This design was run with modified .lib files in place of the original ASAP7 PDK's. Gate delays, capacitances and power were changed (see the excerpt below), so these are not the results of the original ASAP7. The PDK's .lef, .gds and wire RC files are unchanged.

[config.mk]
export PLATFORM = asap7
export DESIGN_NAME = idct_mul_phase_sequencer_flat
export DESIGN_NICKNAME = d
export VERILOG_FILES = /design/src/rtl/idct_mul_phase_sequencer_if.sv /design/src/rtl/idct_mul_phase_sequencer.sv /design/src/flat_wrapper.sv
export SDC_FILE = /design/constraint.sdc
export NUM_CORES = 1
export LEC_CHECK = 0
export BC_NLDM_LIB_FILES = /design/modified/asap7sc7p5t_AO_RVT_FF_nldm_211120.lib /design/modified/asap7sc7p5t_INVBUF_RVT_FF_nldm_220122.lib /design/modified/asap7sc7p5t_OA_RVT_FF_nldm_211120.lib /design/modified/asap7sc7p5t_SIMPLE_RVT_FF_nldm_211120.lib /design/modified/asap7sc7p5t_SEQ_RVT_FF_nldm_220123.lib
export BUFFER_PORTS_ARGS = -buffer_cell BUFx2_ASAP7_75t_R
export CORE_ASPECT_RATIO = 1.1
export CORE_MARGIN = 0.75
export CORE_UTILIZATION = 35
export CORNER = BC
export CTS_CLUSTER_DIAMETER = 15
export CTS_CLUSTER_SIZE = 16
export DETAILED_ROUTE_END_ITERATION = 12
export PLACE_DENSITY = 0.66
export SLEW_MARGIN = 5
export SYNTH_ARGS = -nofsm -noshare
export SYNTH_HDL_FRONTEND = slang
export SYNTH_SLANG_ARGS = --single-unit
[constraint.sdc]
# times in ps, capacitances in fF
create_clock -name clk -period 225 [get_ports clk]
set_input_delay 22.5 -clock clk [delete_from_list [all_inputs] [get_ports clk]]
set_output_delay 22.5 -clock clk [all_outputs]
set_load 0.5 [all_outputs]
[src/rtl/idct_mul_phase_sequencer_if.sv]
// Handshake and control bundle between the block controller and the IDCT multiplier phase sequencer.
// The controller drives the master side, and the sequencer uses the slave side.
interface idct_mul_phase_sequencer_if #(
    parameter int CNT_W = 9
);
    logic             start;
    logic             abort;
    logic             stall;
    logic             apx_row;
    logic             apx_col;
    logic [2:0]       state_out;
    logic [CNT_W-1:0] count0;
    logic             rapx;
    logic             acc_sel;
    logic             mac_en;
    logic             busy;
    logic             done;

    modport master (
        output start, abort, stall, apx_row, apx_col,
        input  state_out, count0, rapx, acc_sel, mac_en, busy, done
    );

    modport slave (
        input  start, abort, stall, apx_row, apx_col,
        output state_out, count0, rapx, acc_sel, mac_en, busy, done
    );
endinterface

[src/rtl/idct_mul_phase_sequencer.sv]
// Phase/count sequencer for the shared IDCT multiplier: ROW -> XFER -> COL -> DRAIN per start.
// Phase and count are registered. done is a registered pulse. mac_en and the precision selects decode the registered state.
module idct_mul_phase_sequencer #(
    parameter int ROW_LEN   = 64,
    parameter int XFER_LEN  = 8,
    parameter int COL_LEN   = 64,
    parameter int DRAIN_LEN = 8,
    parameter int CNT_W     = 9
) (
    input  logic                        clk,
    input  logic                        rstP,
    idct_mul_phase_sequencer_if.slave   sq
);
    localparam logic [2:0] S_IDLE  = 3'b000;
    localparam logic [2:0] S_ROW   = 3'b001;
    localparam logic [2:0] S_XFER  = 3'b010;
    localparam logic [2:0] S_COL   = 3'b011;
    localparam logic [2:0] S_DRAIN = 3'b100;

    localparam logic [CNT_W-1:0] ROW_LAST   = CNT_W'(ROW_LEN - 1);
    localparam logic [CNT_W-1:0] XFER_LAST  = CNT_W'(XFER_LEN - 1);
    localparam logic [CNT_W-1:0] COL_LAST   = CNT_W'(COL_LEN - 1);
    localparam logic [CNT_W-1:0] DRAIN_LAST = CNT_W'(DRAIN_LEN - 1);

    logic [2:0]       phase_q, phase_d, next_phase;
    logic [CNT_W-1:0] cnt_q, cnt_d;
    logic             apx_row_q, apx_col_q;
    logic             done_q, done_d;
    logic             last_cnt;
    logic             busy_w, rapx_w;

    always_comb begin
        last_cnt   = 1'b0;
        next_phase = S_IDLE;
        case (phase_q)
            S_ROW:   begin last_cnt = (cnt_q == ROW_LAST);   next_phase = S_XFER;  end
            S_XFER:  begin last_cnt = (cnt_q == XFER_LAST);  next_phase = S_COL;   end
            S_COL:   begin last_cnt = (cnt_q == COL_LAST);   next_phase = S_DRAIN; end
            S_DRAIN: begin last_cnt = (cnt_q == DRAIN_LAST); next_phase = S_IDLE;  end
            default: begin last_cnt = 1'b0;                  next_phase = S_IDLE;  end
        endcase
    end

    // abort outranks stall, and stall outranks the count/advance path
    always_comb begin
        phase_d = phase_q;
        cnt_d   = cnt_q;
        done_d  = 1'b0;
        case (phase_q)
            S_IDLE: begin
                cnt_d = '0;
                if (sq.start) begin
                    phase_d = S_ROW;
                end
            end
            S_ROW, S_XFER, S_COL, S_DRAIN: begin
                if (sq.abort) begin
                    phase_d = S_IDLE;
                    cnt_d   = '0;
                end else if (!sq.stall) begin
                    if (last_cnt) begin
                        phase_d = next_phase;
                        cnt_d   = '0;
                        done_d  = (phase_q == S_DRAIN);
                    end else begin
                        cnt_d = cnt_q + CNT_W'(1);
                    end
                end
            end
            default: begin
                phase_d = S_IDLE;
                cnt_d   = '0;
            end
        endcase
    end

    always_ff @(posedge clk) begin
        if (rstP) begin
            phase_q   <= S_IDLE;
            cnt_q     <= '0;
            done_q    <= 1'b0;
            apx_row_q <= 1'b0;
            apx_col_q <= 1'b0;
        end else begin
            phase_q <= phase_d;
            cnt_q   <= cnt_d;
            done_q  <= done_d;
            if (phase_q == S_IDLE && sq.start) begin
                apx_row_q <= sq.apx_row;
                apx_col_q <= sq.apx_col;
            end
        end
    end

    always_comb begin
        rapx_w = 1'b0;
        case (phase_q)
            S_ROW, S_XFER:  rapx_w = apx_row_q;
            S_COL, S_DRAIN: rapx_w = apx_col_q;
            default:        rapx_w = 1'b0;
        endcase
    end

    assign busy_w       = (phase_q != S_IDLE);
    assign sq.state_out = phase_q;
    assign sq.count0    = cnt_q;
    assign sq.busy      = busy_w;
    assign sq.done      = done_q;
    assign sq.rapx      = rapx_w;
    assign sq.acc_sel   = busy_w & ~rapx_w;
    assign sq.mac_en    = ((phase_q == S_ROW) || (phase_q == S_COL)) & ~sq.stall;
endmodule

[src/flat_wrapper.sv]
// flat-port wrapper written by rule: the top's interface ports become plain ports
module idct_mul_phase_sequencer_flat 
#(
    parameter int ROW_LEN   = 64,
    parameter int XFER_LEN  = 8,
    parameter int COL_LEN   = 64,
    parameter int DRAIN_LEN = 8,
    parameter int CNT_W     = 9
)
  (clk, rstP, sq_start, sq_abort, sq_stall, sq_apx_row, sq_apx_col, sq_state_out, sq_count0, sq_rapx, sq_acc_sel, sq_mac_en, sq_busy, sq_done);
  idct_mul_phase_sequencer_if #(.CNT_W(CNT_W)) sq_i ();
  input  logic clk;
  input  logic rstP;
  input wire logic [$bits(sq_i.start)-1:0] sq_start;
  input wire logic [$bits(sq_i.abort)-1:0] sq_abort;
  input wire logic [$bits(sq_i.stall)-1:0] sq_stall;
  input wire logic [$bits(sq_i.apx_row)-1:0] sq_apx_row;
  input wire logic [$bits(sq_i.apx_col)-1:0] sq_apx_col;
  output wire logic [$bits(sq_i.state_out)-1:0] sq_state_out;
  output wire logic [$bits(sq_i.count0)-1:0] sq_count0;
  output wire logic [$bits(sq_i.rapx)-1:0] sq_rapx;
  output wire logic [$bits(sq_i.acc_sel)-1:0] sq_acc_sel;
  output wire logic [$bits(sq_i.mac_en)-1:0] sq_mac_en;
  output wire logic [$bits(sq_i.busy)-1:0] sq_busy;
  output wire logic [$bits(sq_i.done)-1:0] sq_done;
  assign sq_i.start = sq_start;
  assign sq_i.abort = sq_abort;
  assign sq_i.stall = sq_stall;
  assign sq_i.apx_row = sq_apx_row;
  assign sq_i.apx_col = sq_apx_col;
  assign sq_state_out = sq_i.state_out;
  assign sq_count0 = sq_i.count0;
  assign sq_rapx = sq_i.rapx;
  assign sq_acc_sel = sq_i.acc_sel;
  assign sq_mac_en = sq_i.mac_en;
  assign sq_busy = sq_i.busy;
  assign sq_done = sq_i.done;
  idct_mul_phase_sequencer #(.ROW_LEN(ROW_LEN), .XFER_LEN(XFER_LEN), .COL_LEN(COL_LEN), .DRAIN_LEN(DRAIN_LEN), .CNT_W(CNT_W)) u_core (.clk(clk), .rstP(rstP), .sq(sq_i));
endmodule
[asap7_excerpts/config.mk]
# Some lines of asap7/config.mk
# A value set with ?= is a default, which the design's own settings replace.
export DONT_USE_CELLS          = *x1p*_ASAP7* *xp*_ASAP7*
export DONT_USE_CELLS          += SDF* ICG*
export MIN_ROUTING_LAYER       ?= M2
export MIN_CLK_ROUTING_LAYER   ?= M4
export MAX_ROUTING_LAYER       ?= M7
[asap7_excerpts/tech.lef]
# Some lines of asap7/lef/asap7_tech_1x_201209.lef
LAYER M1
  TYPE ROUTING ;
  DIRECTION VERTICAL ;
  PITCH 0.036 ;
  WIDTH 0.018 ;
END M1
LAYER M2
  TYPE ROUTING ;
  DIRECTION HORIZONTAL ;
  WIDTH 0.018 ;
  PITCH 0.045 0.036 ;
END M2
LAYER M3
  TYPE ROUTING ;
  DIRECTION VERTICAL ;
  PITCH 0.036 ;
  WIDTH 0.018 ;
END M3
LAYER M4
  TYPE ROUTING ;
  DIRECTION HORIZONTAL ;
  PITCH 0.048 ;
  WIDTH 0.024 ;
END M4
LAYER M5
  TYPE ROUTING ;
  DIRECTION VERTICAL ;
  PITCH 0.048 ;
  WIDTH 0.024 ;
END M5
LAYER M6
  TYPE ROUTING ;
  DIRECTION HORIZONTAL ;
  PITCH 0.064 ;
  WIDTH 0.032 ;
END M6
LAYER M7
  TYPE ROUTING ;
  DIRECTION VERTICAL ;
  PITCH 0.064 ;
  WIDTH 0.032 ;
  TYPE ROUTING ;
  DIRECTION VERTICAL ;
END M7
# Some lines of asap7/lef/asap7sc7p5t_28_R_1x_220121a.lef
SITE asap7sc7p5t
  CLASS CORE ;
  SIZE 0.054 BY 0.270 ;
END asap7sc7p5t
[asap7_excerpts/setRC.tcl]
# Some lines of asap7/setRC.tcl
# Resistance in kohm and capacitance in fF, per um of wire. Final timing uses extracted values instead.
set_layer_rc -layer M2 -resistance 4.62311E-02 -capacitance 1.84542E-01
set_layer_rc -layer M3 -resistance 3.63251E-02 -capacitance 1.53955E-01
set_layer_rc -layer M4 -resistance 2.03083E-02 -capacitance 1.89434E-01
set_layer_rc -layer M5 -resistance 1.93005E-02 -capacitance 1.71593E-01
set_layer_rc -layer M6 -resistance 1.18619E-02 -capacitance 1.76146E-01
set_layer_rc -layer M7 -resistance 1.25311E-02 -capacitance 1.47030E-01
set_wire_rc -signal -resistance 3.23151E-02 -capacitance 1.73323E-01
set_wire_rc -clock -resistance 5.13971E-02 -capacitance 1.44549E-01
[asap7_excerpts/modified/cells.lib]
/* Modified .lib (not the original ASAP7 values) */
/* Excerpt of the modified library that the flow read. Cells: for some kinds of gate, the type with
   the most total area after synthesis of run 1. Some cells of the worst setup path after synthesis
   of run 1 are included. Delay tables are given for some arcs of that path, cut to the rows and
   columns near its slews and loads. The other tables are samples, cut to their first index points.
   Units and nominal conditions, the same in each file, are given once. Everything else is left out.
   */
/* /design/modified/asap7sc7p5t_AO_RVT_FF_nldm_211120.lib (modified) */
library (asap7sc7p5t_AO_RVT_FF_nldm_211120) {
  delay_model : table_lookup;
  capacitive_load_unit (1,ff);
  leakage_power_unit : "1pW";
  time_unit : "1ps";
  voltage_unit : "1V";
  nom_voltage : 0.77;
  lu_table_template (delay_template_7x7_x1) {
    variable_1 : input_net_transition;
    variable_2 : total_output_net_capacitance;
  }
  cell (AO21x1_ASAP7_75t_R) {
    area : 0.08748;
    leakage_power () {
      value : 36.9068;
    }
    pin (Y) {
      direction : output;
      function : "(A1 * A2) + (B)";
      timing () {
        related_pin : "A1";
        timing_sense : positive_unate;
        timing_type : combinational;
        cell_rise (delay_template_7x7_x1) {
          index_1 ("5, 10");
          index_2 ("0.72, 1.44");
          values ( \
            "23.5035, 27.8394", \
            "25.177, 29.52" \
          );
        }
      }
    }
    pin (A1) {
      direction : input;
      capacitance : 0.514607;
    }
    pin (A2) {
      direction : input;
      capacitance : 0.526364;
    }
    pin (B) {
      direction : input;
      capacitance : 0.526604;
    }
  }
}
/* /design/modified/asap7sc7p5t_INVBUF_RVT_FF_nldm_220122.lib (modified) */
library (asap7sc7p5t_INVBUF_RVT_FF_nldm_211120) {
  lu_table_template (delay_template_7x7_x1) {
    variable_1 : input_net_transition;
    variable_2 : total_output_net_capacitance;
  }
  power_lut_template (power_template_7x7_x1) {
    variable_1 : input_transition_time;
    variable_2 : total_output_net_capacitance;
  }
  cell (BUFx2_ASAP7_75t_R) {
    area : 0.0729;
    leakage_power () {
      value : 36.531;
    }
    pin (Y) {
      direction : output;
      function : "A";
      timing () {
        related_pin : "A";
        timing_sense : positive_unate;
        timing_type : combinational;
        cell_rise (delay_template_7x7_x1) {
          index_1 ("5, 10, 20");
          index_2 ("1.44, 2.88");
          values ( \
            "14.373, 16.9633", \
            "16.1, 18.6837", \
            "19.1606, 21.7282" \
          );
        }
      }
    }
    pin (A) {
      direction : input;
      capacitance : 0.444322;
    }
  }
  cell (INVx1_ASAP7_75t_R) {
    area : 0.04374;
    leakage_power () {
      value : 21.8529;
    }
    pin (Y) {
      direction : output;
      function : "!A";
      timing () {
        related_pin : "A";
        timing_sense : negative_unate;
        timing_type : combinational;
        cell_rise (delay_template_7x7_x1) {
          index_1 ("5, 10, 20");
          index_2 ("0.72, 1.44, 2.88");
          values ( \
            "5.5599, 7.67398, 11.8137", \
            "7.14212, 9.4742, 13.5953", \
            "9.38125, 12.479, 17.3602" \
          );
        }
      }
      internal_power () {
        related_pin : "A";
        rise_power (power_template_7x7_x1) {
          index_1 ("5, 10");
          index_2 ("0.72, 1.44");
          values ( \
            "0.235732, 0.242782", \
            "0.22697, 0.231213" \
          );
        }
      }
    }
    pin (A) {
      direction : input;
      capacitance : 0.587996;
    }
  }
}
/* /design/modified/asap7sc7p5t_OA_RVT_FF_nldm_211120.lib (modified) */
library (asap7sc7p5t_OA_RVT_FF_nldm_211120) {
  lu_table_template (delay_template_7x7_x1) {
    variable_1 : input_net_transition;
    variable_2 : total_output_net_capacitance;
  }
  cell (OA211x2_ASAP7_75t_R) {
    area : 0.11664;
    leakage_power () {
      value : 45.0467;
    }
    pin (Y) {
      direction : output;
      function : "(A1 * B * C) + (A2 * B * C)";
      timing () {
        related_pin : "A1";
        timing_sense : positive_unate;
        timing_type : combinational;
        cell_rise (delay_template_7x7_x1) {
          index_1 ("5, 10, 20");
          index_2 ("1.44, 2.88");
          values ( \
            "21.1013, 24.2454", \
            "22.6488, 25.6886", \
            "25.6282, 28.7418" \
          );
        }
      }
    }
    pin (A1) {
      direction : input;
      capacitance : 0.459991;
    }
    pin (A2) {
      direction : input;
      capacitance : 0.484856;
    }
    pin (B) {
      direction : input;
      capacitance : 0.371464;
    }
    pin (C) {
      direction : input;
      capacitance : 0.380172;
    }
  }
}
/* /design/modified/asap7sc7p5t_SIMPLE_RVT_FF_nldm_211120.lib (modified) */
library (asap7sc7p5t_SIMPLE_RVT_FF_nldm_250407) {
  lu_table_template (delay_template_7x7) {
    variable_1 : input_net_transition;
    variable_2 : total_output_net_capacitance;
  }
  power_lut_template (power_template_7x7) {
    variable_1 : input_transition_time;
    variable_2 : total_output_net_capacitance;
  }
  cell (AND2x4_ASAP7_75t_R) {
    area : 0.1458;
    pin (Y) {
      direction : output;
      function : "(A * B)";
      timing () {
        related_pin : "B";
        timing_sense : positive_unate;
        timing_type : combinational;
        cell_rise (delay_template_7x7) {
          index_1 ("10, 20, 40");
          index_2 ("2.88, 5.76");
          values ( \
            "15.3512, 17.8184", \
            "17.9037, 20.3854", \
            "21.2212, 23.7376" \
          );
        }
      }
    }
    pin (A) {
      direction : input;
      capacitance : 0.789803;
    }
    pin (B) {
      direction : input;
      capacitance : 0.76111;
    }
  }
  cell (AND3x1_ASAP7_75t_R) {
    area : 0.08748;
    cell_leakage_power : 39.979;
    leakage_power () {
      value : 39.979;
    }
    pin (Y) {
      direction : output;
      function : "(A * B * C)";
      internal_power () {
        related_pin : "C";
        rise_power (power_template_7x7) {
          index_1 ("5, 10");
          index_2 ("0.72, 1.44, 2.88");
          values ( \
            "0.412822, 0.424033, 0.437562", \
            "0.40065, 0.411739, 0.42531" \
          );
        }
      }
    }
    pin (A) {
      direction : input;
      capacitance : 0.457325;
    }
    pin (B) {
      direction : input;
      capacitance : 0.428713;
    }
    pin (C) {
      direction : input;
      capacitance : 0.451792;
    }
  }
  cell (NAND2x1_ASAP7_75t_R) {
    area : 0.08748;
    cell_leakage_power : 61.3392;
    leakage_power () {
      value : 61.3392;
    }
    pin (Y) {
      direction : output;
      function : "(!A) + (!B)";
      timing () {
        related_pin : "A";
        timing_sense : negative_unate;
        timing_type : combinational;
        cell_rise (delay_template_7x7) {
          index_1 ("5, 10, 20");
          index_2 ("0.72, 1.44");
          values ( \
            "8.22024, 10.3426", \
            "9.95762, 12.0927", \
            "13.032, 15.5724" \
          );
        }
      }
    }
    pin (A) {
      direction : input;
      capacitance : 0.766076;
    }
    pin (B) {
      direction : input;
      capacitance : 0.76719;
    }
  }
  cell (NOR2x1_ASAP7_75t_R) {
    area : 0.08748;
    cell_leakage_power : 24.7714;
    leakage_power () {
      value : 24.7714;
    }
    pin (Y) {
      direction : output;
      function : "(!A * !B)";
      timing () {
        related_pin : "A";
        timing_sense : negative_unate;
        timing_type : combinational;
        cell_rise (delay_template_7x7) {
          index_1 ("5, 10");
          index_2 ("0.72, 1.44");
          values ( \
            "13.0424, 16.6736", \
            "15.3851, 19.1322" \
          );
        }
      }
    }
    pin (A) {
      direction : input;
      capacitance : 0.91513;
    }
    pin (B) {
      direction : input;
      capacitance : 0.92752;
    }
  }
  cell (OR3x1_ASAP7_75t_R) {
    area : 0.08748;
    cell_leakage_power : 43.684;
    leakage_power () {
      value : 43.684;
    }
    pin (Y) {
      direction : output;
      function : "(A) + (B) + (C)";
    }
    pin (A) {
      direction : input;
      capacitance : 0.542567;
    }
    pin (B) {
      direction : input;
      capacitance : 0.508945;
    }
    pin (C) {
      direction : input;
      capacitance : 0.536402;
    }
  }
  cell (OR3x2_ASAP7_75t_R) {
    area : 0.10206;
    pin (Y) {
      direction : output;
      function : "(A) + (B) + (C)";
      timing () {
        related_pin : "C";
        timing_sense : positive_unate;
        timing_type : combinational;
        cell_fall (delay_template_7x7) {
          index_1 ("10, 20");
          index_2 ("2.88, 5.76");
          values ( \
            "37.2797, 43.5028", \
            "39.5176, 45.75" \
          );
        }
      }
    }
    pin (A) {
      direction : input;
      capacitance : 0.543294;
    }
    pin (B) {
      direction : input;
      capacitance : 0.508901;
    }
    pin (C) {
      direction : input;
      capacitance : 0.534029;
    }
  }
  cell (XNOR2x1_ASAP7_75t_R) {
    area : 0.17496;
    pin (Y) {
      direction : output;
      function : "(A * B) + (!A * !B)";
      timing () {
        related_pin : "B";
        timing_sense : non_unate;
        timing_type : combinational;
        cell_rise (delay_template_7x7) {
          index_1 ("10, 20");
          index_2 ("0.72, 1.44, 2.88");
          values ( \
            "10.437, 12.7512, 17.2715", \
            "12.5792, 15.2807, 20.1384" \
          );
        }
      }
    }
    pin (A) {
      direction : input;
      capacitance : 1.19367;
    }
    pin (B) {
      direction : input;
      capacitance : 1.20646;
    }
  }
  cell (XNOR2x2_ASAP7_75t_R) {
    area : 0.16038;
    cell_leakage_power : 108.055;
    leakage_power () {
      value : 108.055;
    }
    pin (Y) {
      direction : output;
      function : "(A * B) + (!A * !B)";
    }
    pin (A) {
      direction : input;
      capacitance : 0.76839;
    }
    pin (B) {
      direction : input;
      capacitance : 0.720181;
    }
  }
}
/* /design/modified/asap7sc7p5t_SEQ_RVT_FF_nldm_220123.lib (modified) */
library (asap7sc7p5t_SEQ_RVT_FF_nldm_220123) {
  lu_table_template (delay_template_7x7) {
    variable_1 : input_net_transition;
    variable_2 : total_output_net_capacitance;
  }
  power_lut_template (passive_power_template_7x1) {
    variable_1 : input_transition_time;
  }
  cell (DFFHQNx1_ASAP7_75t_R) {
    area : 0.2916;
    leakage_power () {
      value : 85.8979;
    }
    pin (QN) {
      direction : output;
      function : "IQN";
      timing () {
        related_pin : "CLK";
        timing_sense : non_unate;
        timing_type : rising_edge;
        cell_fall (delay_template_7x7) {
          index_1 ("5, 10");
          index_2 ("0.72, 1.44, 2.88, 5.76");
          values ( \
            "39.6318, 44.0205, 51.1256, 62.0234", \
            "41.5076, 45.9, 53.0069, 63.9034" \
          );
        }
      }
    }
    pin (CLK) {
      direction : input;
      capacitance : 0.50635;
      internal_power () {
        when : "(!D * !QN)";
        fall_power (passive_power_template_7x1) {
          index_1 ("5, 10");
          values ( \
            "0.934321, 0.926779" \
          );
        }
      }
    }
    pin (D) {
      direction : input;
      capacitance : 0.602709;
    }
    ff (IQN,IQNN) {
      clocked_on : "CLK";
      next_state : "!D";
    }
  }
}
(results with the modified .lib)
# Word level (Yosys, flattened, before mapping)
# Index checks and enable logic that the tools add are counted.
[word_totals] register_bits=15 input_bits=7 output_inout_bits=17
[classes] addsub=1 n_eq_ne=9 mux=9 bitwise=6 reduce_logical=12
[ops] op="3-bit two-way mux" count=4
[ops] op="9-bit by 1-bit adder with 9-bit output (second input constant)" count=1
[ops] op="9-bit by 3-bit equality test with 1-bit output (second input constant)" count=1
[ops] op="9-bit by 6-bit equality test with 1-bit output (second input constant)" count=1
[ops] op="9-bit two-way mux" count=1
[ops] op="3-bit case mux with 3 select lines" count=1
[ops] op="2-bit OR reduction" count=4
[ops] op="3-bit by 2-bit equality test with 1-bit output (second input constant)" count=2
[ops] op="3-bit case mux with 2 select lines" count=1
[ops] op="5-bit OR reduction" count=1
[ops] op="1-bit inverter" count=4
[ops] op="1-bit case mux with 2 select lines" count=2
[ops] op="4-bit OR reduction" count=1
[ops] op="3-bit by 1-bit equality test with 1-bit output (second input constant)" count=1
[ops] op="3-bit equality test (second input constant)" count=1
[ops] op="3-bit logical NOT" count=1
[ops] op="3-bit by 2-bit != test with 1-bit output (second input constant)" count=1
[ops] op="3-bit != test (second input constant)" count=1
[ops] op="3-bit AND reduction" count=1
[ops] op="3-bit nonzero test" count=1
[ops] op="3-bit OR reduction" count=1
[ops] op="1-bit bitwise AND" count=2
[ops] op="2-bit != test (second input constant)" count=1
[ops] op="1-bit logical AND" count=1
[ops] op="1-bit logical OR" count=1

# Depth between registers and ports, before layout
# Gate-level depths: netlist of run 1.
[logic_depth] depth_word=7 depth_mapped=7 ltp_nobuf=5

# Worst setup path before layout of run 1
# Ideal clock, no wire load.
[synth_timing] kind="flip-flop to flip-flop" startpoint="register u_core.cnt_q[0], in the netlist u_core.sq.count0[0]" endpoint="register u_core.cnt_q[8], in the netlist u_core.sq.count0[8]" arrival_ps=203.3 required_time_ps=206.6 setup_slack_ps=3.3 path_stages_with_launch=6 path_buffers=0 synth_period_minus_slack_ps=221.7 cell_sequence="DFFHQNx1 -> OR4x2 -> OR3x2 -> OR4x1 -> XNOR2x1 -> AND2x4"
[synth_via] elab_chain_cells=3 elab_cells_between_ends=5 cone_classes="add/sub (1); eq/ne (2); mux (2)"
[synth_lines] item="start, declared" line_no="idct_mul_phase_sequencer.sv:26" rtl="logic [CNT_W-1:0] cnt_q, cnt_d;"
[synth_lines] item="start signal, assigned" line_no="idct_mul_phase_sequencer.sv:86" rtl="cnt_q <= cnt_d;"
[synth_lines] item="branches (longest 2 deep; another with 9-bit by 1-bit adder with 9-bit output)"
[synth_lines] item="9-bit two-way mux (*)" line_no="idct_mul_phase_sequencer.sv:61" rtl="if (last_cnt) begin"
# Every way passes the cells marked *.
# A chain may end at the register's enable or synchronous reset.

# Final worst setup path of run 1
[layout_timing] startpoint="register u_core.phase_q[1], in the netlist u_core.sq.state_out[1]" endpoint="output sq_acc_sel"
[layout_via] elab_chain_cells=5 elab_cells_between_ends=10 cone_classes="eq/ne (4); mux (1); bitwise (2); reduce/logical (3)"
[layout_lines] item="start, declared" line_no="idct_mul_phase_sequencer.sv:25" rtl="logic [2:0] phase_q, phase_d, next_phase;"
[layout_lines] item="start signal, assigned" line_no="idct_mul_phase_sequencer.sv:85" rtl="phase_q <= phase_d;"
[layout_lines] item="3-bit by 2-bit equality test with 1-bit output (tied with other cells)" line_no="idct_mul_phase_sequencer.sv:97" rtl="case (phase_q)"
[layout_lines] item="2-bit OR reduction" line_no="idct_mul_phase_sequencer.sv:97"
[layout_lines] item="1-bit case mux with 2 select lines" line_no="idct_mul_phase_sequencer.sv:97"
[layout_lines] item="1-bit inverter" line_no="idct_mul_phase_sequencer.sv:110" rtl="assign sq.acc_sel = busy_w & ~rapx_w;"
[layout_lines] item="1-bit bitwise AND (*)" line_no="idct_mul_phase_sequencer.sv:110"
[layout_lines] item="end, declared" line_no="flat_wrapper.sv:22" rtl="output wire logic [$bits(sq_i.acc_sel)-1:0] sq_acc_sel;"
# Every way passes the cells marked *; elsewhere a longest branch is shown, timed or not.

# Cells and area after synthesis of run 1, for the excerpt's cell types
[synth_cell_usage] lib_cell="DFFHQNx1" count=15 area_um2=4.374
[synth_cell_usage] lib_cell="AND3x1" count=10 area_um2=0.875
[synth_cell_usage] lib_cell="INVx1" count=15 area_um2=0.656
[synth_cell_usage] lib_cell="AO21x1" count=7 area_um2=0.612
[synth_cell_usage] lib_cell="XNOR2x2" count=3 area_um2=0.481
[synth_cell_usage] lib_cell="OA211x2" count=4 area_um2=0.467
[synth_cell_usage] lib_cell="NAND2x1" count=5 area_um2=0.437
[synth_cell_usage] lib_cell="BUFx2" count=5 area_um2=0.364
[synth_cell_usage] lib_cell="NOR2x1" count=4 area_um2=0.350
[synth_cell_usage] lib_cell="OR3x1" count=3 area_um2=0.262
[synth_cell_usage] lib_cell="OR3x2" count=2 area_um2=0.204
[synth_cell_usage] lib_cell="XNOR2x1" count=1 area_um2=0.175
[synth_cell_usage] lib_cell="AND2x4" count=1 area_um2=0.146
[synth_cell_usage] lib_cell="types not in the excerpt (16)" count=27 area_um2=2.843
[synth_cell_usage] lib_cell="total" count=102 area_um2=12.247

# Cell delays on the worst setup path before layout of run 1
# Ideal clock, no wire load.
[synth_launch] kind="flip-flop to flip-flop" launch_clock_arrival_ps=0.0
[synth_arcs] lib_cell="DFFHQNx1" arc="CLK to QN" edge_in_out="rise to fall" input_slew_ps=0.0 load_cap_fF=2.41 cell_delay_ps=46.9
[synth_arcs] lib_cell="OR4x2" arc="D to Y" edge_in_out="fall to fall" input_slew_ps=27.5 load_cap_fF=2.19 cell_delay_ps=48.3
[synth_arcs] lib_cell="OR3x2" arc="C to Y" edge_in_out="fall to fall" input_slew_ps=18.6 load_cap_fF=3.05 cell_delay_ps=39.6
[synth_arcs] lib_cell="OR4x1" arc="D to Y" edge_in_out="fall to fall" input_slew_ps=19.0 load_cap_fF=1.63 cell_delay_ps=41.1
[synth_arcs] lib_cell="XNOR2x1" arc="B to Y" edge_in_out="fall to rise" input_slew_ps=19.8 load_cap_fF=0.76 cell_delay_ps=12.7
[synth_arcs] lib_cell="AND2x4" arc="B to Y" edge_in_out="rise to rise" input_slew_ps=15.4 load_cap_fF=0.60 cell_delay_ps=14.8
[synth_capture] arrival_ps=203.3 required_time_ps=206.6 setup_slack_ps=3.3

(results with the modified .lib)
==> out/qor.csv, run 1 <==
stage,metric,value,unit
status,status,finished with violations,
status,failing checks,negative setup slack,
timing,FMAX,4.20,GHz
setup_path,WS Path Type,flip-flop to primary output,
job,Max-cap violations,0,
global_route,GRT Total Usage,0.0530,
synthesis,Mapped Cells,102,
floorplan,row count,22,
synthesis,Netlist Area Pre-Place,12.2,sq um
min_path,min-delay src,sq_apx_col,
global_route,largest net degree at the start of global routing,9,
timing,Setup Viol. Count Final,1,
layout,Syn-to-layout area delta,29.8,%
timing,Final period util,1.06,
power_and_ir_drop,VDD IR max,0.00537,V
detailed_routing,total wire length,223,microns
place,Detailed Place HPWL,175,microns
layout,n_diodes,0,
timing,Worst-Margin Slew,37.4,ps
synthesis,Avg Inst Size Synth,0.120,sq um
layout,post-layout util,0.476,
timing,Min Hold Slack,6.23,ps
detailed_routing,Avg Vias per Cell,5.11,
synthesis,Synthesized Nets,109,
setup_path,Crit. End Element,primary output,
synthesis,post-synth top area share,0.357,
clock_network,Skew-Pair Late Insertion Delay,34,ps
setup_path,critical path data arrival time,216,ps
global_route,GR Overflow Total,0,
timing,Clock Skews,2.12,ps
synthesis,Yosys reg bits,15,
timing,Rel. slew slack,0.883,
global_route,first-pass GRT wire length,368,microns
clock_network,CTS Sinks,15,
detailed_routing,Final ANT Viol Nets,0,
setup_path,Critical Path Start,u_core.sq.state_out[1],
floorplan,IO Pins,24,
detailed_routing,vias post-DR,900,
layout,layout cell share with drive strength beyond 1,0.477,
floorplan,chip height,7.70,microns
layout,"Design Area, Final",15.9,sq um
place,Final Wtd Congestion,0.507,
floorplan,Die X,7.14,microns
global_route,number of global-route vias before repair,904,
timing,RSZ-0062 raised after global routing,yes,
place,IO Port Bufs,23,
detailed_routing,DR iter-0 viols,18,
place,instance area at placement,15.0,sq um
layout,fill cell count,181,
layout,nets@finish,140,
power_and_ir_drop,LEAKAGE,5.88,nW
synthesis,synth top area cells,"DFFHQNx1 (36%), AND3x1 (7.1%), INVx1 (5.4%)",
clock_network,Worst-path clk slew,22,ps
clock_network,H-tree depth,1,
setup_path,required time of the critical path,203,ps
detailed_routing,WL per Instance,1.27,microns
setup_path,Crit-path slowest cell,DFFHQNx1,
power_and_ir_drop,Pwr Density,14400,mW/mm^2
synthesis,post-synth top area cell,DFFHQNx1,
timing,setup ws final,-13.3,ps
synthesis,Yosys warning count,1,
setup_path,CP peak stage delay,58,ps
timing,Final Hold Violating Endpoints,0,
clock_network,CTS tree,done,
setup_path,reg2reg start,u_core.sq.count0[1],
setup_path,startpoint types,flip-flop,
synthesis,register area share after synthesis,0.357,
clock_network,clock buffer depth,2,
synthesis,ys async rst share,0,
min_path,Tightest Hold Check Type,primary input to flip-flop,
floorplan,DIE AREA,55.0,sq um
clock_network,CTS Buf Count,3,
setup_path,crit path cell chain,"AND2x2, AO21x1, OR3x1, NAND2x1, NOR2x1, BUFx3",
synthesis,"Primary FF master, synth",DFFHQNx1,
clock_network,Clock Tree Root,BUFx2,
detailed_routing,drt drc,0,
synthesis,most frequent cells after synthesis,"DFFHQNx1 (15), INVx1 (15), AND3x1 (10)",
timing,"Slew Viols, Final",0,
detailed_routing,drt first pass iters,2,
floorplan,core area,33.4,sq um
timing,Final min period,238,ps
setup_path,crit-path max FO,4,
floorplan,Initial Util,0.367,
synthesis,post-synthesis cell type count,29,
cell type report:
type / instances / area (sq um) / area share
well taps: 44 / 1.28 / 0.0807
inverters: 18 / 0.831 / 0.0523
multi-input cells: 62 / 6.53 / 0.411
repair buffers: 33 / 2.55 / 0.161
clock buffers: 4 / 0.306 / 0.0193
flip-flops and latches: 15 / 4.39 / 0.276
path summary, 6_finish.rpt:
kind / to / slack [ps] / cells after the start
worst min-delay path: u_core.apx_col_q / 6 / 2
worst min register to register: u_core.sq.count0[7] / 56 / 2
worst max-delay path: sq_acc_sel / -13 / 6
worst max register to register: u_core.sq.count0[8] / 5 / 5
stage by stage:
step | std cells | power [W] | setup WS, ps | TNS [ps]
after CTS | 174 | 0.000229 | -12.8 | -12.8
final | 176 | 0.000229 | -13.3 | -13.3
after global routing | 176 | 0.000235 | -23.2 | -27.8
after floorplan | 102 | 0.000157 | 3.30 | 0
after detailed placement | 167 | 0.000164 | 1.19 | 0
after global placement | 167 | 0.000164 | 3.00 | 0
report_power, final:
group	total [W]	internal (W)	switching (W)
Clock	0.0000690	0.0000385	0.0000306
Sequential	0.000132	0.000130	0.00000136
Combinational	0.0000282	0.0000185	0.00000968
Total	0.000229	0.000187	0.0000416
state kept, by name (all words and copies together) (netlist names):
register	count
u_core.apx_col_q	1
u_core.apx_row_q	1
u_core.sq.count0	9
u_core.sq.done	1
u_core.sq.state_out	3
metal layers:
layer	up-vias	wire length, microns	global-route usage
M4	9	17	0.0254
M6	0	0	0
M3	41	100	0.0971
M2	458	99	0.117
M5	0	6	0.0205
M1	392	-	-
M7	-	0	0
cell usage in the layout, fill, tap and decap left out, types with 2 or more instances in the layout:
master / synthesis / final
AND2x2: 4 / 4
AND3x1: 10 / 10
AND4x1: 3 / 3
AO21x1: 7 / 7
BUFx2: 5 / 26
BUFx3: 1 / 11
DFFHQNx1: 15 / 14
INVx1: 15 / 15
INVx2: 3 / 3
NAND2x1: 5 / 5
NOR2x1: 4 / 4
NOR2x2: 2 / 2
OA211x2: 4 / 4
OA21x2: 2 / 2
OAI21x1: 2 / 2
OR3x1: 3 / 3
OR3x2: 2 / 2
OR4x1: 2 / 2
XNOR2x2: 3 / 3
worst max-delay path: cells and delay by family, from the launching register on:
family,cells,cell delay (ps)
compound gates,1,29
buf+inv,1,18
flops,1,58
simple gates,4,76
cells by family after synthesis:
kind of cell | count (synthesis) | synth area share
buffers and inverters | 25 | 0.117
DFF | 15 | 0.357
xor gates and xnor gates | 5 | 0.0667
and+or+nand+nor | 41 | 0.326
AOI/OAI and AO/OA | 16 | 0.133
repair_timing:
action	4_1_cts	5_1_grt
hold buffers	0	0
resized for setup	2	1
setup endpoints to repair	2	5
pin swaps	3	1
setup buffers	3	2
Power figures use the tool's default switching activity.
==> run 2: changes to the inputs <==
- ABC_AREA: default -> 1
- PLACE_DENSITY: 0.66 -> 0.64
(results with the modified .lib)
==> run 2 against run 1 <==
Net effect:
- the run still ends with negative setup slack unresolved
- final area is 27% higher
- clock skew is 0.56 ps higher
- clock power is 5.9% lower
- critical path depth is 5 higher
- setup slack better by 0.11 ps
- sequential share of layout area is 5.7 points lower
- critical path type unchanged
- critical endpoint unchanged
==> out/qor.csv, run 2 <==
stage,metric,value,unit,change
setup_path,critical path's most frequent cell,NAND2x2,,
clock_network,CTS Sinks,15,,unchanged
floorplan,IO Pins,24,,unchanged
status,failing checks,negative setup slack,,
clock_network,H-tree depth,1,,unchanged
clock_network,CTS tree,done,,
synthesis,Synthesized Nets,154,,+41%
detailed_routing,total wire length,291,microns,+30%
floorplan,Initial Util,0.368,,+0.00134
detailed_routing,drt drc,0,,unchanged
place,IO Port Bufs,23,,unchanged
synthesis,register area share after synthesis,0.276,,-0.0812
floorplan,row count,25,,+14%
setup_path,"Buf+Inv Stages, Crit Path",6,,+5
global_route,number of global-route vias before repair,1148,,+27%
timing,"Slew Viols, Final",0,,unchanged
clock_network,Skew-Pair Late Insertion Delay,36,ps,+2 ps
setup_path,reg2reg start,u_core.sq.state_out[0],,
detailed_routing,DR iter-0 viols,11,,-7
detailed_routing,Avg Vias per Cell,5.06,,-1.1%
detailed_routing,wl on M2,115,microns,+16%
clock_network,clock buffer depth,2,,unchanged
synthesis,post-synth top area cell,DFFHQNx1,,
setup_path,required time of the critical path,203,ps,about the same
global_route,grt M4 use,0.0219,,-0.00357
timing,Clock Skews,2.68,ps,+0.563 ps
synthesis,most frequent cell after synthesis,INVx1,,
timing,Worst-Margin Slew,38.9,ps,+1.52 ps
layout,Syn-to-layout area delta,27.1,%,
place,placed cell count,219,,+31%
layout,most frequent cells in the layout,"INVx1 (32), BUFx2 (24), NAND2x1 (22)",,
global_route,GR peak layer,M2,,
detailed_routing,vias post-DR,1173,,+30%
timing,Final period util,1.06,,about the same
layout,fill cell count,240,,+33%
timing,FMAX,4.20,GHz,about the same
setup_path,crit-path max FO,4,,unchanged
synthesis,Yosys warning count,1,,unchanged
timing,setup ws final,-13.2,ps,+0.105 ps
synthesis,Avg Inst Size Synth,0.108,sq um,-10%
place,Final Wtd Congestion,0.517,,+2.0%
layout,nets@finish,190,,+36%
floorplan,Die X,7.92,microns,+11%
layout,number of flip-flops in the largest register,9,,unchanged
place,pre-CTS WS,12.3,ps,+11.1 ps
min_path,Tightest Hold Check Type,primary input to flip-flop,,
min_path,hold path depth,3,,+1
global_route,GRT Total Usage,0.0569,,+0.00388
layout,layout cell share with drive strength beyond 1,0.407,,-0.0707
floorplan,chip height,8.56,microns,+11%
timing,Final Hold Violating Endpoints,0,,unchanged
synthesis,Mapped Cells,147,,+44%
synthesis,Yosys reg bits,15,,unchanged
global_route,routing usage on M3,0.118,,+0.0204
setup_path,Crit. End Element,primary output,,
layout,post-layout util,0.468,,-0.00826
clock_network,CTS Buf Count,3,,unchanged
setup_path,CP peak stage delay,49,ps,-9 ps
job,Max-cap violations,0,,unchanged
detailed_routing,routed wl M3,141,microns,+41%
floorplan,DIE AREA,67.7,sq um,+23%
synthesis,"Primary FF master, synth",DFFHQNx1,,
setup_path,critical path data arrival time,216,ps,about the same
place,Detailed Place HPWL,234,microns,+34%
synthesis,post-synthesis cell type count,20,,-31%
detailed_routing,M4 wire length,24,microns,+41%
synthesis,synth top area cells,"DFFHQNx1 (28%), NAND2x1 (12%), NAND3x1 (10%)",,
power_and_ir_drop,VDD IR max,0.00258,V,-52%
synthesis,largest family of logic cells by synthesized area,simple AND/OR/NAND/NOR gates,,
synthesis,XOR/XNOR Fraction of Synth Area,0.0101,,-0.0565
min_path,hold endpoint,u_core.sq.count0[0],,
timing,Final min period,238,ps,-0.105 ps
timing,Rel. slew slack,0.878,,-0.00473
synthesis,simple-gate share of the synthesized area,0.395,,+0.0685
detailed_routing,drt first pass iters,2,,unchanged
power_and_ir_drop,Pwr Density,15900,mW/mm^2,+10%
status,status,finished with violations,,
synthesis,post-synth top area share,0.276,,-0.0812
power_and_ir_drop,LEAKAGE,8.13,nW,+38%
timing,RSZ-0062 raised after global routing,yes,,
setup_path,WS Path Type,flip-flop to primary output,,
synthesis,ys async rst share,0,,unchanged
layout,n_diodes,0,,unchanged
global_route,first-pass GRT wire length,486,microns,+32%
global_route,GR Overflow Total,0,,unchanged
detailed_routing,Final ANT Viol Nets,0,,unchanged
synthesis,Netlist Area Pre-Place,15.8,sq um,+29%
setup_path,Reg2Reg Depth,12,,+7
layout,fin cells,232,,+32%
synthesis,most frequent cells after synthesis,"INVx1 (32), NAND2x1 (22), INVx2 (16)",,
clock_network,Worst-path clk slew,24,ps,+3 ps
floorplan,core area,43.0,sq um,+29%
setup_path,Worst path top cell family by delay,buffers and inverters,,
timing,Setup Viol. Count Final,1,,unchanged
setup_path,startpoint types,flip-flop,,
global_route,largest net degree at the start of global routing,10,,+1
synthesis,Adder-Cell Fraction of Synth Area,0,,unchanged
setup_path,crit path cell chain,"BUFx6f, INVx8, NAND2x2, INVx4, NAND2x2, NAND2x2, AO22x2, INVx1, NAND2x1, INVx2, BUFx3",,
setup_path,R2R setup slack,13,ps,+8 ps
synthesis,Compound-Gate Fraction of Synth Area,0.127,,-0.00638
global_route,GR Util M2,0.119,,+0.00141
timing,Min Hold Slack,4.16,ps,-2.07 ps
setup_path,Crit-path slowest cell,DFFHQNx1,,
detailed_routing,WL per Instance,1.25,microns,-1.0%
clock_network,Clock Tree Root,BUFx2,,
min_path,min-delay src,rstP,,
layout,"commonest non-fill, non-tap cell in the layout",INVx1,,
setup_path,R2R Path End,u_core.sq.count0[6],,
-- run 2: cells by family after synthesis --
kind of cell | count (synthesis)
and+or+nand+nor | 59
buffers and inverters | 54
AOI/OAI and AO/OA | 18
DFF | 15
xor gates and xnor gates | 1
-- run 2: layer usage --
metal,share of wire,vias up
M1,-,505
M2,0.40,612
M3,0.48,46
M4,0.082,10
M5,0.031,0
M6,0,0
M7,0,-
-- run 2: worst reg2reg max path, stage delays in order, from the launching register on --
cell	delay (ps)
DFFHQNx1	49
BUFx6f	19
INVx8	7
NAND2x2	12
BUFx3	17
BUFx3	13
OAI21x1	10
NAND3x1	15
INVx1	8
NAND3x1	15
AND3x1	26
NAND3x1	10
INVx2	7
-- run 2: what timing repair did --
item / in CTS / in global routing
hold endpoints to repair: 0 / 0
endpoints found under the setup margin: 2 / 2
resized for setup: 6 / 1
pin swaps: 2 / 0
setup buffers: 7 / 2
hold buffers: 0 / 0
-- run 2: how the worst max path moves through the flow --
stage | start | end | slack, ps | cells past startpoint
finish | u_core.sq.state_out[0] | sq_acc_sel | -13 | 11
detailed placement | u_core.sq.state_out[1] | u_core.sq.state_out[2] | 12 | 11
floorplan | u_core.sq.state_out[0] | u_core.sq.state_out[2] | 30 | 13
global placement | u_core.sq.state_out[1] | u_core.sq.state_out[1] | 15 | 11
global route | u_core.sq.state_out[0] | sq_acc_sel | -23 | 11
CTS | u_core.sq.state_out[0] | sq_acc_sel | -13 | 11
-- run 2: power breakdown --
group	total [W]	switching, W	internal (W)	leakage, nW
sequential	0.000139	0.00000279	0.000136	1.45
clock	0.0000649	0.0000348	0.0000301	0.0876
combinational	0.000116	0.0000480	0.0000678	6.59
total	0.000320	0.0000856	0.000234	8.13
-- run 2: per-stage QoR --
| step | instance area, sq um | total power [W] | TNS (ps) |
|---|---|---|---|
| after floorplan | 15.8 | 0.000220 | 0 |
| after global placement | 18.8 | 0.000235 | 0 |
| after detailed placement | 18.8 | 0.000236 | 0 |
| after CTS | 19.9 | 0.000316 | -13.1 |
| after global routing | 20.1 | 0.000330 | -27.5 |
| final | 20.1 | 0.000320 | -13.2 |
-- run 2: final cells by class --
class / instances / area (sq um) / share of cell area
clock inverter: 1 / 0.0729 / 0.00362
sequential: 15 / 4.40 / 0.219
timing repair buffer: 33 / 2.70 / 0.134
tap: 50 / 1.46 / 0.0724
clock buffer: 3 / 0.219 / 0.0109
multi-input combinational: 78 / 8.53 / 0.424
inverter: 52 / 2.76 / 0.137
